### src/rtl/range_counter_pkg.sv
// Shared types for the range counter: counting mode, controller state and
// the depth of the reset-release synchroniser.
package range_counter_pkg;

  typedef enum logic [1:0] {
    WRAP    = 2'd0,
    SAT     = 2'd1,
    ONESHOT = 2'd2
  } mode_t;

  typedef enum logic [1:0] {
    INIT = 2'd0,
    RUN  = 2'd1,
    DONE = 2'd2
  } state_t;

  localparam int RST_SYNC_STAGES = 2;

  // The unused encoding 3 behaves exactly like WRAP.
  function automatic mode_t decode_mode(input mode_t m);
    case (m)
      SAT:     return SAT;
      ONESHOT: return ONESHOT;
      default: return WRAP;
    endcase
  endfunction

endpackage

### src/rtl/range_counter_next.sv
// Combinational next-count logic: one extra bit of headroom so that running
// past a bound is detected as a terminal event instead of a modular wrap.
module range_counter_next
  import range_counter_pkg::*;
#(
  parameter int DATA_WIDTH = 32
) (
  input  logic [DATA_WIDTH-1:0] cur,
  input  logic                  up,
  input  mode_t                 mode,
  input  logic [DATA_WIDTH-1:0] step,
  input  logic [DATA_WIDTH-1:0] lower_bound,
  input  logic [DATA_WIDTH-1:0] upper_bound,
  output logic [DATA_WIDTH-1:0] next_val,
  output logic                  ovf,
  output logic                  oor
);

  logic [DATA_WIDTH:0] step_ext;
  logic [DATA_WIDTH:0] sum;
  logic [DATA_WIDTH:0] diff;
  logic                raw_ovf;

  always_comb begin
    step_ext = {1'b0, step};
    if (step == '0) step_ext = {{DATA_WIDTH{1'b0}}, 1'b1};

    sum  = {1'b0, cur} + step_ext;
    diff = {1'b0, cur} - step_ext;

    oor = (cur < lower_bound) || (cur > upper_bound);

    // A borrow into the top bit of diff means we went below zero.
    if (up) raw_ovf = (sum > {1'b0, upper_bound});
    else    raw_ovf = diff[DATA_WIDTH] || (diff[DATA_WIDTH-1:0] < lower_bound);

    ovf = raw_ovf && !oor;

    if (oor) begin
      next_val = up ? lower_bound : upper_bound;
    end else if (ovf) begin
      if (mode == WRAP) next_val = up ? lower_bound : upper_bound;
      else              next_val = up ? upper_bound : lower_bound;
    end else begin
      next_val = up ? sum[DATA_WIDTH-1:0] : diff[DATA_WIDTH-1:0];
    end
  end

endmodule

### src/rtl/range_counter.sv
// Bounded up/down counter with wrap, saturate and one-shot modes, terminal
// count pulse, saturating wrap counter and synchronised reset release.
module range_counter
  import range_counter_pkg::*;
#(
  parameter int DATA_WIDTH = 32,
  parameter int WRAP_W     = 8
) (
  input  logic                  clk,
  input  logic                  rst,
  input  logic                  en,
  input  logic                  up,
  input  mode_t                 mode,
  input  logic [DATA_WIDTH-1:0] step,
  input  logic [DATA_WIDTH-1:0] lower_bound,
  input  logic [DATA_WIDTH-1:0] upper_bound,
  input  logic                  load,
  input  logic [DATA_WIDTH-1:0] load_value,
  output logic [DATA_WIDTH-1:0] out,
  output logic                  tc,
  output logic [WRAP_W-1:0]     wrap_cnt,
  output logic                  done,
  output logic                  bound_err
);

  function automatic logic [DATA_WIDTH-1:0] clamp_val(
    input logic [DATA_WIDTH-1:0] v,
    input logic [DATA_WIDTH-1:0] lo,
    input logic [DATA_WIDTH-1:0] hi
  );
    if (v < lo) return lo;
    if (v > hi) return hi;
    return v;
  endfunction

  logic [RST_SYNC_STAGES-1:0] rst_sync_q, rst_sync_d;
  logic                       rst_n;

  state_t                state_q, state_d;
  logic [DATA_WIDTH-1:0] out_q, out_d;
  logic                  tc_q, tc_d;
  logic [WRAP_W-1:0]     wrap_q, wrap_d;

  mode_t                 mode_dec;
  logic [DATA_WIDTH-1:0] next_val;
  logic [DATA_WIDTH-1:0] target;
  logic                  ovf;
  logic                  oor;

  // Assertion is immediate; release ripples through the synchroniser.
  always_comb rst_sync_d = {rst_sync_q[RST_SYNC_STAGES-2:0], 1'b1};

  always_ff @(posedge clk or negedge rst) begin
    if (!rst) rst_sync_q <= '0;
    else      rst_sync_q <= rst_sync_d;
  end

  assign rst_n     = rst_sync_q[RST_SYNC_STAGES-1];
  assign mode_dec  = decode_mode(mode);
  assign bound_err = (lower_bound > upper_bound);
  assign target    = up ? upper_bound : lower_bound;

  range_counter_next #(
    .DATA_WIDTH (DATA_WIDTH)
  ) u_next (
    .cur         (out_q),
    .up          (up),
    .mode        (mode_dec),
    .step        (step),
    .lower_bound (lower_bound),
    .upper_bound (upper_bound),
    .next_val    (next_val),
    .ovf         (ovf),
    .oor         (oor)
  );

  always_comb begin
    state_d = state_q;
    out_d   = out_q;
    tc_d    = 1'b0;
    wrap_d  = wrap_q;

    case (state_q)
      INIT: begin
        out_d   = up ? lower_bound : upper_bound;
        state_d = RUN;
      end
      default: begin
        if (bound_err) begin
          // Inconsistent bounds: freeze everything until they are fixed.
          state_d = state_q;
        end else if (load) begin
          out_d   = clamp_val(load_value, lower_bound, upper_bound);
          state_d = RUN;
        end else if (en && (state_q == RUN)) begin
          out_d = next_val;
          case (mode_dec)
            SAT: begin
              tc_d = !oor && (next_val == target) && (out_q != target);
            end
            ONESHOT: begin
              if (ovf) begin
                tc_d    = 1'b1;
                state_d = DONE;
              end
            end
            default: begin
              if (ovf || oor) begin
                tc_d   = 1'b1;
                wrap_d = (&wrap_q) ? wrap_q : wrap_q + 1'b1;
              end
            end
          endcase
        end
      end
    endcase
  end

  always_ff @(posedge clk or negedge rst_n) begin
    if (!rst_n) begin
      state_q <= INIT;
      out_q   <= '0;
      tc_q    <= 1'b0;
      wrap_q  <= '0;
    end else begin
      state_q <= state_d;
      out_q   <= out_d;
      tc_q    <= tc_d;
      wrap_q  <= wrap_d;
    end
  end

  assign out      = out_q;
  assign tc       = tc_q;
  assign wrap_cnt = wrap_q;
  assign done     = (state_q == DONE);

endmodule

### config.mk
export PLATFORM = ihp-sg13g2
export DESIGN_NAME = range_counter
export DESIGN_NICKNAME = d
export VERILOG_FILES = /design/src/rtl/range_counter_pkg.sv /design/src/rtl/range_counter_next.sv /design/src/rtl/range_counter.sv
export SDC_FILE = /design/constraint.sdc
export NUM_CORES = 1
export LEC_CHECK = 0
export BUFFER_PORTS_ARGS = -buffer_cell sg13g2_buf_4
export CAP_MARGIN = 20
export CELL_PAD_IN_SITES_DETAIL_PLACEMENT = 0
export CELL_PAD_IN_SITES_GLOBAL_PLACEMENT = 2
export CORE_MARGIN = 20
export CORE_UTILIZATION = 25
export CTS_CLUSTER_DIAMETER = 100
export DETAILED_ROUTE_END_ITERATION = 8
export PLACE_DENSITY = 0.57
export SLEW_MARGIN = 20
export SYNTH_ARGS = -nofsm -noshare
export SYNTH_HDL_FRONTEND = slang
export SYNTH_HIERARCHICAL = 1
export SYNTH_SLANG_ARGS = --single-unit
### constraint.sdc
create_clock -name clk -period 3.9 [get_ports clk]
set_input_delay 0.39 -clock clk [delete_from_list [all_inputs] [get_ports clk]]
set_output_delay 0.39 -clock clk [all_outputs]
set_load 0.01 [all_outputs]
==> results of run 1 <==
==> cell usage after synthesis (12+ instances only) <==
master	number
nor2_1	284
or3_1	12
xor2_1	111
buf_2	110
a21o_1	48
nor3_1	96
buf_4	50
and3_1	31
buf_1	242
mux2_1	110
nand4_1	63
nand2b_1	108
and2_1	77
or2_1	44
buf_8	37
inv_1	157
and4_1	24
nand3b_1	22
a22oi_1	60
o21ai_1	236
xnor2_1	143
nand2_1	233
dfrbpq_1	45
or4_1	45
a21oi_1	236
nor4_2	70
nor2b_1	102
nand3_1	191
a221oi_1	145
nor4_1	113
==> cells in the final DEF, fill, tap and decap left out, types with 76 or more instances in the layout <==
cell / instances
xor2_1: 111
buf_1: 911
nand2_1: 230
a21oi_1: 235
buf_4: 200
nor4_1: 105
inv_1: 160
and2_1: 76
a221oi_1: 145
nand2b_1: 108
nor3_1: 91
xnor2_1: 143
nor4_2: 78
buf_2: 138
nor2_1: 280
o21ai_1: 236
nand3_1: 191
nor2b_1: 102
mux2_1: 109
==> worst max-delay path, delay by kind of cell <==
family                 cells  cell delay [ps]
AO/OA/AOI/OAI              8             1310
XOR/XNOR                   1              140
buffers and inverters      9             1060
AND/OR/NAND/NOR           14             2130
==> power by group <==
part           internal (mW)  switching [mW]  total [mW]
sequential             0.884           0.211        1.10
clock                  0.338           0.214       0.558
combinational           4.56            6.06        10.6
total                   5.78            6.49        12.3
==> worst max-delay path by stage <==
stage                     end  slack (ps)  cells after the start
final                      tc       -1060                     32
after global routing       tc       -1360                     31
after CTS                  tc       -1090                     30
after detailed placement   tc       -1470                     31
after global placement     tc       -1570                     31
after floorplan            tc         -80                     34
==> state kept, by name, summed over array words and instances (netlist names) <==
| signal | count |
|---|---|
| out | 32 |
| state_q | 2 |
| tc | 1 |
| rst_sync_q | 2 |
| wrap_cnt | 8 |
==> layout make-up <==
cell class	instances	share of cell area, %
inverter	160	1.977
tie	1	0.01638
timing repair buffer	1307	27.72
multi-input combinational	2632	64.35
clock buffer	9	0.9212
sequential	45	4.974
clock inverter	3	0.03685
==> cells by family after synthesis <==
logic type,synth area share (%)
AO/OA/AOI/OAI,21.66
buffers and inverters,15.68
other,0.02002
XOR/XNOR,10.17
multiplexers,5.561
AND/OR/NAND/NOR,40.83
flip-flops,6.082
==> through the flow <==
stage,worst slack [ps],instance area [µm²],util [%],hold WS (ps)
3_5_place_dp,-1473,42830,29.81,184.2
5_1_grt,-1363,44320,30.84,187.5
4_1_cts,-1088,44130,30.71,184.0
3_3_place_gp,-1569,42820,29.80,187.4
6_report,-1060,44320,30.84,182.8
2_1_floorplan,-79.37,36270,-,183.6
==> repair_timing <==
action / CTS / global route
setup buffers: 62 / 18
gates resized for setup: 84 / 45
setup endpoints to repair: 43 / 43
endpoints found under the hold margin: 0 / 0
pin swaps: 112 / 59
==> metal layers <==
| metal | up-vias | wire (µm) | share of wire, % |
|---|---|---|---|
| Metal2 | 13070 | 68470 | 44 |
| Metal5 | - | 686 | 0.45 |
| Metal4 | 41 | 7641 | 5.0 |
| Metal1 | 13320 | - | - |
| Metal3 | 1025 | 77300 | 50 |
==> results.sh, run 1 <==
export IMPL_slew_headroom_pct=82.18
export IMPL_synth_seq_cells=45
export IMPL_grt_busiest_layer="Metal2"
export IMPL_crit_start="step[27]"
export IMPL_dp_hpwl_um=134500
export IMPL_clk_pin_slew_ps=30
export IMPL_ir_drop_mv=10.28
export IMPL_groute_usage_overall_pct=11.00
export IMPL_area_delta_synth_final_pct=22.26
export IMPL_path_class="input port to flip-flop"
export IMPL_critPathRequiredTime_ps=3970
export IMPL_fin_cells=4157
export IMPL_grtUsagemetal2_pct=23.61
export IMPL_critPathMaxFanout=5
export IMPL_dieArea_mm2=0.1771
export IMPL_use_metal4_pct=0.6215
export IMPL_syn_nets=3422
export IMPL_slew_violations=0
export IMPL_synth_cells=3287
export IMPL_worst_path_most_repeated_cell="buf_2"
export IMPL_violations="setup timing"
export IMPL_io_buffers=177
export IMPL_drc=0
export IMPL_max_freq_ghz=0.2016
export IMPL_grt_max_degree=9
export IMPL_die_x_um=420.8
export IMPL_fillCellCount=10270
export IMPL_final_nets=4291
export IMPL_grt_pass1_wl_um=218900
export IMPL_synthDistinctLibCells=41
export IMPL_drv_fanout=0
export IMPL_finalHoldViolCount=0
export IMPL_seqCellArea_mm2=0.002205
export IMPL_yosys_area_top_type_share_pct=6.082
export IMPL_grt_overflow=0
export IMPL_wl_per_cell_um=37.07
export IMPL_vias=27460
export IMPL_rsz0062_at_grt="yes"
export IMPL_netlist_area_mm2=0.03625
export IMPL_setup_tns_final_ps=-25550
export IMPL_clk_latency_ps=190
export IMPL_antenna_found_initial=1
export IMPL_period_share_pct=127.2
export IMPL_wl_um=154100
export IMPL_initial_utilization_pct=25.22
export IMPL_synth_area_leader_cell="dfrbpq_1"
export IMPL_pin_count=178
export IMPL_min_from="rst_sync_q[0]"
export IMPL_cts_buffers=9
export IMPL_power_leakage_nw=6344
export IMPL_ctsHoldBuffers=0
export IMPL_drv_cap=0
export IMPL_max_stage_delay_ps=380
export IMPL_hold_path_class="flip-flop to flip-flop"
export IMPL_skew_ps=14.46
export IMPL_h_tree_depth=3
export IMPL_setup_viol=43
export IMPL_fin_ws_ps=-1060
export IMPL_antenna_left=0
export IMPL_critPathLaunchType="input port"
export IMPL_die_h_um=420.8
export IMPL_synth_seq_area_share_pct=6.082
export IMPL_cts_root_buf="buf_16"
export IMPL_cts_tree="done"
export IMPL_powerDensity_mw_per_mm2=276.9
export IMPL_worstReg2RegEnd="tc"
export IMPL_place_congestion=0.5505
export IMPL_hold_end="rst_sync_q[1]"
export IMPL_tap_cells=0
export IMPL_worst_slew_pin_slew_ps=446.8
export IMPL_core_area_mm2=0.1437
export IMPL_drive_gt1_share_pct=12.89
export IMPL_grt_pass1_vias=27110
export IMPL_r2r_cells=33
export IMPL_status="complete, but fails checks"
export IMPL_drtIter0Drc=2012
export IMPL_r2r_start="out[6]"
export IMPL_ff2ff_setup_slack_ps=-850
export IMPL_syn_avg_cell_area_um2=11.03
export IMPL_period_minus_slack_ps=4960
export IMPL_grtUsagemetal3_pct=20.00
export IMPL_arrival_ps=5030
export IMPL_hold_path_cell_count=0
export IMPL_synthTopCellsByArea="dfrbpq_1 6.1%, a21oi_1 5.9%, o21ai_1 5.9%"
export IMPL_finalPower_mw=12.27
export IMPL_slowest_stage="nor4_2"
export IMPL_cts_sinks=45
export IMPL_end_kind="flip-flop"
export IMPL_dp_cells=4105
export IMPL_clock_path_buffers=2
export IMPL_std_cell_rows=100
export IMPL_viasPerCell=6.605
export IMPL_antenna_cells=0
export IMPL_ys_flop_type="dfrbpq_1"
export IMPL_multi_input_area_mm2=0.02852
export IMPL_first_pass_iters=5
export IMPL_synth_warnings=4
Note: power is estimated with default switching activity, not from simulation.
==> inputs of run 2 (changes only) <==
--- a/config.mk
+++ b/config.mk
@@ -5,15 +5,16 @@
 export SDC_FILE = /design/constraint.sdc
 export NUM_CORES = 1
 export LEC_CHECK = 0
+export ABC_AREA = 1
 export BUFFER_PORTS_ARGS = -buffer_cell sg13g2_buf_4
 export CAP_MARGIN = 20
 export CELL_PAD_IN_SITES_DETAIL_PLACEMENT = 0
 export CELL_PAD_IN_SITES_GLOBAL_PLACEMENT = 2
 export CORE_MARGIN = 20
-export CORE_UTILIZATION = 25
+export CORE_UTILIZATION = 32
 export CTS_CLUSTER_DIAMETER = 100
 export DETAILED_ROUTE_END_ITERATION = 8
-export PLACE_DENSITY = 0.57
+export PLACE_DENSITY = 0.77
 export SLEW_MARGIN = 20
 export SYNTH_ARGS = -nofsm -noshare
 export SYNTH_HDL_FRONTEND = slang
==> run 2 against run 1 <==
  * Largest power group unchanged
  * The flow still finishes with violations (setup timing)
  * Worst hold slack better by 17 ps
  * Combinational power down 28%
  * Global-route usage increased by 1.4 points
  * First-iteration DRC count down 31%
  * Register-to-register slack gained 380 ps
  * Core utilization increased by 9.6 points
  * Critical endpoint unchanged
==> results.sh, run 2 <==
export IMPL_r2r_start="out[1]"
export IMPL_min_from="rst_sync_q[0]"
export IMPL_cts_sinks=45
export IMPL_arrival_ps=4730
export IMPL_final_cell_mix="551 x nand2_1, 499 x buf_1, 313 x nor2_1"
export IMPL_skew_ps=8.593
export IMPL_slew_violations=0
export IMPL_ys_flop_type="dfrbpq_1"
export IMPL_power_leakage_nw=3244
export IMPL_wl_per_cell_um=30.89
export IMPL_grtUsagemetal2_pct=26.60
export IMPL_tap_cells=0
export IMPL_slowest_stage="o21ai_1"
export IMPL_first_pass_iters=5
export IMPL_fin_cells=3500
export IMPL_largest_reg_flops=32
export IMPL_finalHoldViolCount=0
export IMPL_p_clk_share_pct=5.7
export IMPL_dieArea_mm2=0.1109
export IMPL_clk_latency_ps=180
export IMPL_ctsHoldBuffers=0
export IMPL_rsz0062_at_grt="yes"
export IMPL_yosysMostFrequentCell="nand2_1"
export IMPL_grtUsagemetal3_pct=23.00
export IMPL_powerDensity_mw_per_mm2=271.2
export IMPL_drc=0
export IMPL_fin_ws_ps=-777.5
export IMPL_seq_power_share_pct=12.1
export IMPL_synth_area_leader_cell="nand2_1"
export IMPL_io_buffers=177
export IMPL_path_class="input port to flip-flop"
export IMPL_drive_gt1_share_pct=22.09
export IMPL_status="complete, but fails checks"
export IMPL_grt_busiest_layer="Metal2"
export IMPL_grt_pass1_wl_um=155700
export IMPL_utilization_pct=40.44
export IMPL_pre_cts_slack_ps=-1050
export IMPL_drtIter0Drc=1387
export IMPL_max_freq_ghz=0.2138
export IMPL_area_delta_synth_final_pct=23.79
export IMPL_final_nets=3634
export IMPL_worstReg2RegEnd="tc"
export IMPL_cts_root_buf="buf_16"
export IMPL_worst_path_most_repeated_cell="nand2_2"
export IMPL_setup_viol=43
export IMPL_synthDistinctLibCells=39
export IMPL_grt_max_degree=9
export IMPL_die_x_um=333.0
export IMPL_synth_warnings=4
export IMPL_ff2ff_setup_slack_ps=-470
export IMPL_h_tree_depth=3
export IMPL_route_metal3_wl_um=54980
export IMPL_netlist_area_mm2=0.02748
export IMPL_p_sw_mw=4.858
export IMPL_dp_cells=3425
export IMPL_hold_path_cell_count=0
export IMPL_ir_drop_mv=10.79
export IMPL_die_h_um=333.0
export IMPL_syn_nets=3014
export IMPL_period_minus_slack_ps=4678
export IMPL_drv_fanout=0
export IMPL_comb_power_share_pct=82.2
export IMPL_critPathRequiredTime_ps=3950
export IMPL_end_kind="flip-flop"
export IMPL_synth_seq_area_share_pct=8.024
export IMPL_initial_utilization_pct=32.67
export IMPL_synth_cells=2879
export IMPL_max_stage_delay_ps=190
export IMPL_antenna_left=0
export IMPL_pin_count=178
export IMPL_hold_path_class="flip-flop to flip-flop"
export IMPL_antenna_cells=0
export IMPL_violations="setup timing"
export IMPL_r2r_cells=50
export IMPL_wl_metal4_um=5953
export IMPL_std_cell_rows=76
export IMPL_cts_tree="done"
export IMPL_use_metal4_pct=0.2513
export IMPL_period_share_pct=119.9
export IMPL_layout_commonest_cell="nand2_1"
export IMPL_grt_pass1_vias=20750
export IMPL_synthTopCellsByArea="nand2_1 15%, nor2_1 8.4%, dfrbpq_1 8.0%"
export IMPL_clock_path_buffers=2
export IMPL_finalPower_mw=9.224
export IMPL_core_area_mm2=0.08412
export IMPL_groute_usage_overall_pct=12.40
export IMPL_drv_cap=0
export IMPL_dp_hpwl_um=93280
export IMPL_vias=21350
export IMPL_synth_seq_cells=45
export IMPL_viasPerCell=6.099
export IMPL_critPathMaxFanout=7
export IMPL_clk_pin_slew_ps=30
export IMPL_hold_end="rst_sync_q[1]"
export IMPL_yosys_area_top_type_share_pct=15.03
export IMPL_netlist_top_cells_count="569 x nand2_1, 323 x inv_1, 318 x nor2_1"
export IMPL_syn_avg_cell_area_um2=9.544
export IMPL_internal_power_mw=4.363
export IMPL_grt_overflow=0
export IMPL_antenna_found_initial=0
export IMPL_wl_um=108100
export IMPL_place_congestion=0.5599
export IMPL_cts_buffers=9
export IMPL_fillCellCount=5865
export IMPL_sw_frac_of_total_pct=52.67
export IMPL_slew_headroom_pct=73.29
export IMPL_worst_slew_pin_slew_ps=669.8
export IMPL_critPathLaunchType="input port"
export IMPL_wl_metal2_um=46910
## run 2: changes by cell type after synthesis, sizes merged, moves of 51 or more
cell and change:
mux2 -111, nand2b -63, nor3 -68, inv +241, nand3 +51, xnor2 -59
nor4 -158, nor2 +144, buf -316, nor2b -51, nand2 +506, a221oi -132
xor2 -90, and2 -57
## run 2: layer usage
metal | vias up | share of wire (%)
Metal1 | 10540 | -
Metal4 | 27 | 5.5
Metal5 | - | 0.26
Metal2 | 9857 | 43
Metal3 | 923 | 51
## run 2: cell families after synthesis
family	Yosys count	share of synthesized area, %
buffers and inverters	534	15.02
DFF	45	8.024
xor gates and xnor gates	105	5.547
and+or+nand+nor	1637	51.41
AOI/OAI and AO/OA	557	19.97
other	1	0.02642
## run 2: layout make-up
type                    count  area [µm²]  area share (%)
clock buffers               9       408.2           1.200
clock inverters             3       16.33         0.04801
inverters                 401        2489           7.319
multi-input cells        2299       21430           63.00
flip-flops and latches     45        2205           6.481
tie cells                   1       7.258         0.02134
repair buffers            742        7459           21.93
## run 2: worst max path at each step
stage | start | to | slack (ps)
CTS | step[31] | tc | -660
global route | step[29] | tc | -1080
finish | step[29] | tc | -780
detailed placement | step[29] | tc | -1050
floorplan | step[28] | tc | -5
global placement | step[29] | tc | -960
## run 2: power groups by stage
stage          Sequential (mW)  Combinational (mW)  Clock, mW
4_1_cts                   1.12                7.20      0.527
2_1_floorplan             1.09                4.19          0
6_report                  1.11                7.59      0.525
5_1_grt                   1.15                8.25      0.550
3_5_place_dp              1.12                6.68          0
3_3_place_gp              1.12                6.67          0
## run 2: metrics by stage
step | area (µm²) | TNS, ps | hold WS, ps
2_1_floorplan | 27480 | -5.035 | 183.6
6_report | 34010 | -15210 | 199.9
4_1_cts | 33510 | -11780 | 203.3
5_1_grt | 34010 | -28670 | 206.6
3_5_place_dp | 32090 | -28600 | 195.3
3_3_place_gp | 32090 | -26810 | 186.5
## run 2: repair_timing
action,CTS,global route
gates resized for setup,109,64
setup buffers,64,22
hold endpoints to repair,0,0
setup endpoints to repair,43,43
pin swaps,84,58
## run 2: worst max-delay path: cells and delay by family
| kind | cells | cell delay [ps] |
|---|---|---|
| xor+xnor | 2 | 210 |
| buf+inv | 7 | 480 |
| compound gates | 3 | 320 |
| simple gates | 42 | 3320 |
==> inputs of run 3 (changes only) <==
--- a/config.mk
+++ b/config.mk
@@ -10,7 +10,6 @@
 export CAP_MARGIN = 20
 export CELL_PAD_IN_SITES_DETAIL_PLACEMENT = 0
 export CELL_PAD_IN_SITES_GLOBAL_PLACEMENT = 2
-export CORE_MARGIN = 20
 export CORE_UTILIZATION = 32
 export CTS_CLUSTER_DIAMETER = 100
 export DETAILED_ROUTE_END_ITERATION = 8
==> run 3 against run 2 <==
  * The flow still finishes with violations (setup timing)
  * Maximum frequency grew 0.62%
  * Highest routed layer unchanged
  * Combinational power down 4.2%
  * Core utilization shrank 0.74 points
  * Count of clock-buffer cells in the layout unchanged
  * Via count down 0.34%
  * First-iteration DRC count is 6.7% higher
  * Global-route usage increased by 0.33 points
  * Final cell count grew 0.20%
  * Wire length shrank 1.0%
  * Non-clock buffer count is 7 higher
==> results.sh, run 3 (synthesis results as in run 2) <==
export IMPL_critPathRequiredTime_ps=3950
export IMPL_worstReg2RegEnd="tc"
export IMPL_wl_metal4_um=5623
export IMPL_worst_slew_pin_slew_ps=857.2
export IMPL_clock_path_buffers=2
export IMPL_p_clk_share_pct=6.0
export IMPL_multi_input_area_mm2=0.02136
export IMPL_place_congestion=0.5435
export IMPL_internal_power_mw=4.170
export IMPL_slowest_stage="nor2_2"
export IMPL_wl_per_cell_um=30.52
export IMPL_end_kind="flip-flop"
export IMPL_largest_reg_flops=32
export IMPL_arrival_ps=4700
export IMPL_ctsHoldBuffers=0
export IMPL_vias=21280
export IMPL_r2r_start="out[1]"
export IMPL_path_class="input port to flip-flop"
export IMPL_p_sw_mw=4.771
export IMPL_cts_buffers=9
export IMPL_grt_overflow=0
export IMPL_rsz0062_at_grt="yes"
export IMPL_antenna_left=0
export IMPL_viasPerCell=6.067
export IMPL_cts_root_buf="buf_16"
export IMPL_fin_cells=3507
export IMPL_grt_max_degree=9
export IMPL_r2r_cells=47
export IMPL_comb_power_share_pct=81.3
export IMPL_initial_utilization_pct=32.29
export IMPL_max_freq_ghz=0.2151
export IMPL_dieArea_mm2=0.1076
export IMPL_cts_sinks=45
export IMPL_max_stage_delay_ps=170
export IMPL_dp_hpwl_um=91850
export IMPL_drive_gt1_share_pct=21.04
export IMPL_wl_um=107000
export IMPL_powerDensity_mw_per_mm2=264.8
export IMPL_utilization_pct=39.70
export IMPL_layout_commonest_cell="nand2_1"
export IMPL_dp_cells=3424
export IMPL_pin_count=178
export IMPL_ff2ff_setup_slack_ps=-360
export IMPL_clk_latency_ps=180
export IMPL_final_cell_mix="556 x nand2_1, 520 x buf_1, 316 x nor2_1"
export IMPL_final_nets=3641
export IMPL_groute_usage_overall_pct=12.73
export IMPL_period_minus_slack_ps=4649
export IMPL_clk_pin_slew_ps=30
export IMPL_slew_headroom_pct=65.81
export IMPL_pre_cts_slack_ps=-1074
export IMPL_power_leakage_nw=3301
export IMPL_fin_ws_ps=-748.9
export IMPL_seqCellArea_mm2=0.002205
export IMPL_violations="setup timing"
export IMPL_setup_viol=43
export IMPL_grt_pass1_vias=20770
export IMPL_drc=0
export IMPL_period_share_pct=119.2
export IMPL_crit_start="step[29]"
export IMPL_crit_end="tc"
export IMPL_critPathLaunchType="input port"
export IMPL_critPathMaxFanout=7
export IMPL_io_buffers=177
export IMPL_sw_frac_of_total_pct=53.34
export IMPL_ir_drop_mv=9.766
export IMPL_top_layer="Metal5"
export IMPL_grt_pass1_wl_um=154500
export IMPL_route_metal3_wl_um=53660
export IMPL_cts_tree="done"
export IMPL_fillCellCount=6030
export IMPL_tap_cells=0
export IMPL_antenna_cells=0
export IMPL_first_pass_iters=7
export IMPL_worst_path_most_repeated_cell="nand2_2"
export IMPL_h_tree_depth=3
export IMPL_area_delta_synth_final_pct=22.92
export IMPL_seq_power_share_pct=12.7
export IMPL_hold_path_class="flip-flop to flip-flop"
export IMPL_slew_violations=0
export IMPL_wl_metal2_um=47390
export IMPL_status="complete, but fails checks"
export IMPL_skew_ps=9.647
export IMPL_drv_cap=0
export IMPL_core_area_mm2=0.08508
export IMPL_die_x_um=328.0
export IMPL_finalHoldViolCount=0
export IMPL_drtIter0Drc=1480
export IMPL_antenna_found_initial=0
export IMPL_std_cell_rows=77
export IMPL_die_h_um=328.0
export IMPL_drv_fanout=0
==> run 3: cell types whose count changed in the layout (fill, tap and decap cells not counted), moves of 3 or more <==
| cell | before | now |
|---|---|---|
| buf_1 | 499 | 520 |
| buf_8 | 29 | 18 |
| buf_2 | 31 | 25 |
| a21oi_1 | 180 | 185 |
| a21oi_2 | 53 | 48 |
| inv_1 | 299 | 304 |
| nand2_1 | 551 | 556 |
| nand2_2 | 191 | 186 |
| buf_4 | 176 | 180 |
| inv_4 | 20 | 16 |
| nor2_1 | 313 | 316 |
| nor2_2 | 117 | 114 |
| nor2b_1 | 25 | 28 |
| nor2b_2 | 26 | 23 |
==> run 3: layout make-up <==
cell class	instances	share of cell area [%]
tie	1	0.02149
clock inverter	3	0.04835
clock buffer	9	1.209
multi-input combinational	2299	63.25
sequential	45	6.527
inverter	401	7.301
timing repair buffer	749	21.64
==> run 3: worst min path at each step <==
stage | from | to | cells past startpoint
6_report | rst_sync_q[0] | rst_sync_q[1] | 0
5_1_grt | rst_sync_q[0] | rst_sync_q[1] | 0
4_1_cts | rst_sync_q[0] | rst_sync_q[1] | 0
3_5_place_dp | rst_sync_q[0] | rst_sync_q[1] | 0
3_3_place_gp | rst_sync_q[0] | rst_sync_q[1] | 0
2_1_floorplan | rst_sync_q[0] | rst_sync_q[1] | 0
==> run 3: power groups by stage <==
stage	Sequential, mW	Combinational (mW)	Clock [mW]
after floorplan	1.09	4.19	0
after global placement	1.14	6.66	0
after detailed placement	1.14	6.67	0
after CTS	1.14	6.96	0.538
after global routing	1.17	7.90	0.558
final	1.14	7.27	0.536
==> run 3: layer usage <==
layer	up-vias	track usage (%)
Metal5	-	0.07995
Metal2	9908	27.49
Metal3	796	23.17
Metal4	18	0.4578
Metal1	10550	-
==> run 3: critical path, delay by kind of cell <==
| family | cells | cell delay (ps) |
|---|---|---|
| simple gates | 43 | 3320 |
| compound gates | 1 | 70 |
| xor+xnor | 3 | 390 |
| buf+inv | 7 | 520 |
==> run 3: timing repair <==
action | 4_1_cts | 5_1_grt
gates resized for setup | 75 | 56
setup buffers | 75 | 27
cloned | 0 | 0
setup endpoints to repair | 43 | 43
pin swaps | 48 | 52
==> run 3: per-stage QoR <==
step | cell area, µm² | TNS, ps | hold WS [ps] | power [mW]
finish | 33780 | -12920 | 191.0 | 8.945
global route | 33780 | -27420 | 195.2 | 9.626
CTS | 33440 | -11620 | 191.5 | 8.641
detailed placement | 32170 | -26990 | 184.2 | 7.816
global placement | 32170 | -27480 | 185.7 | 7.799
floorplan | 27480 | -5.035 | 183.6 | 5.275
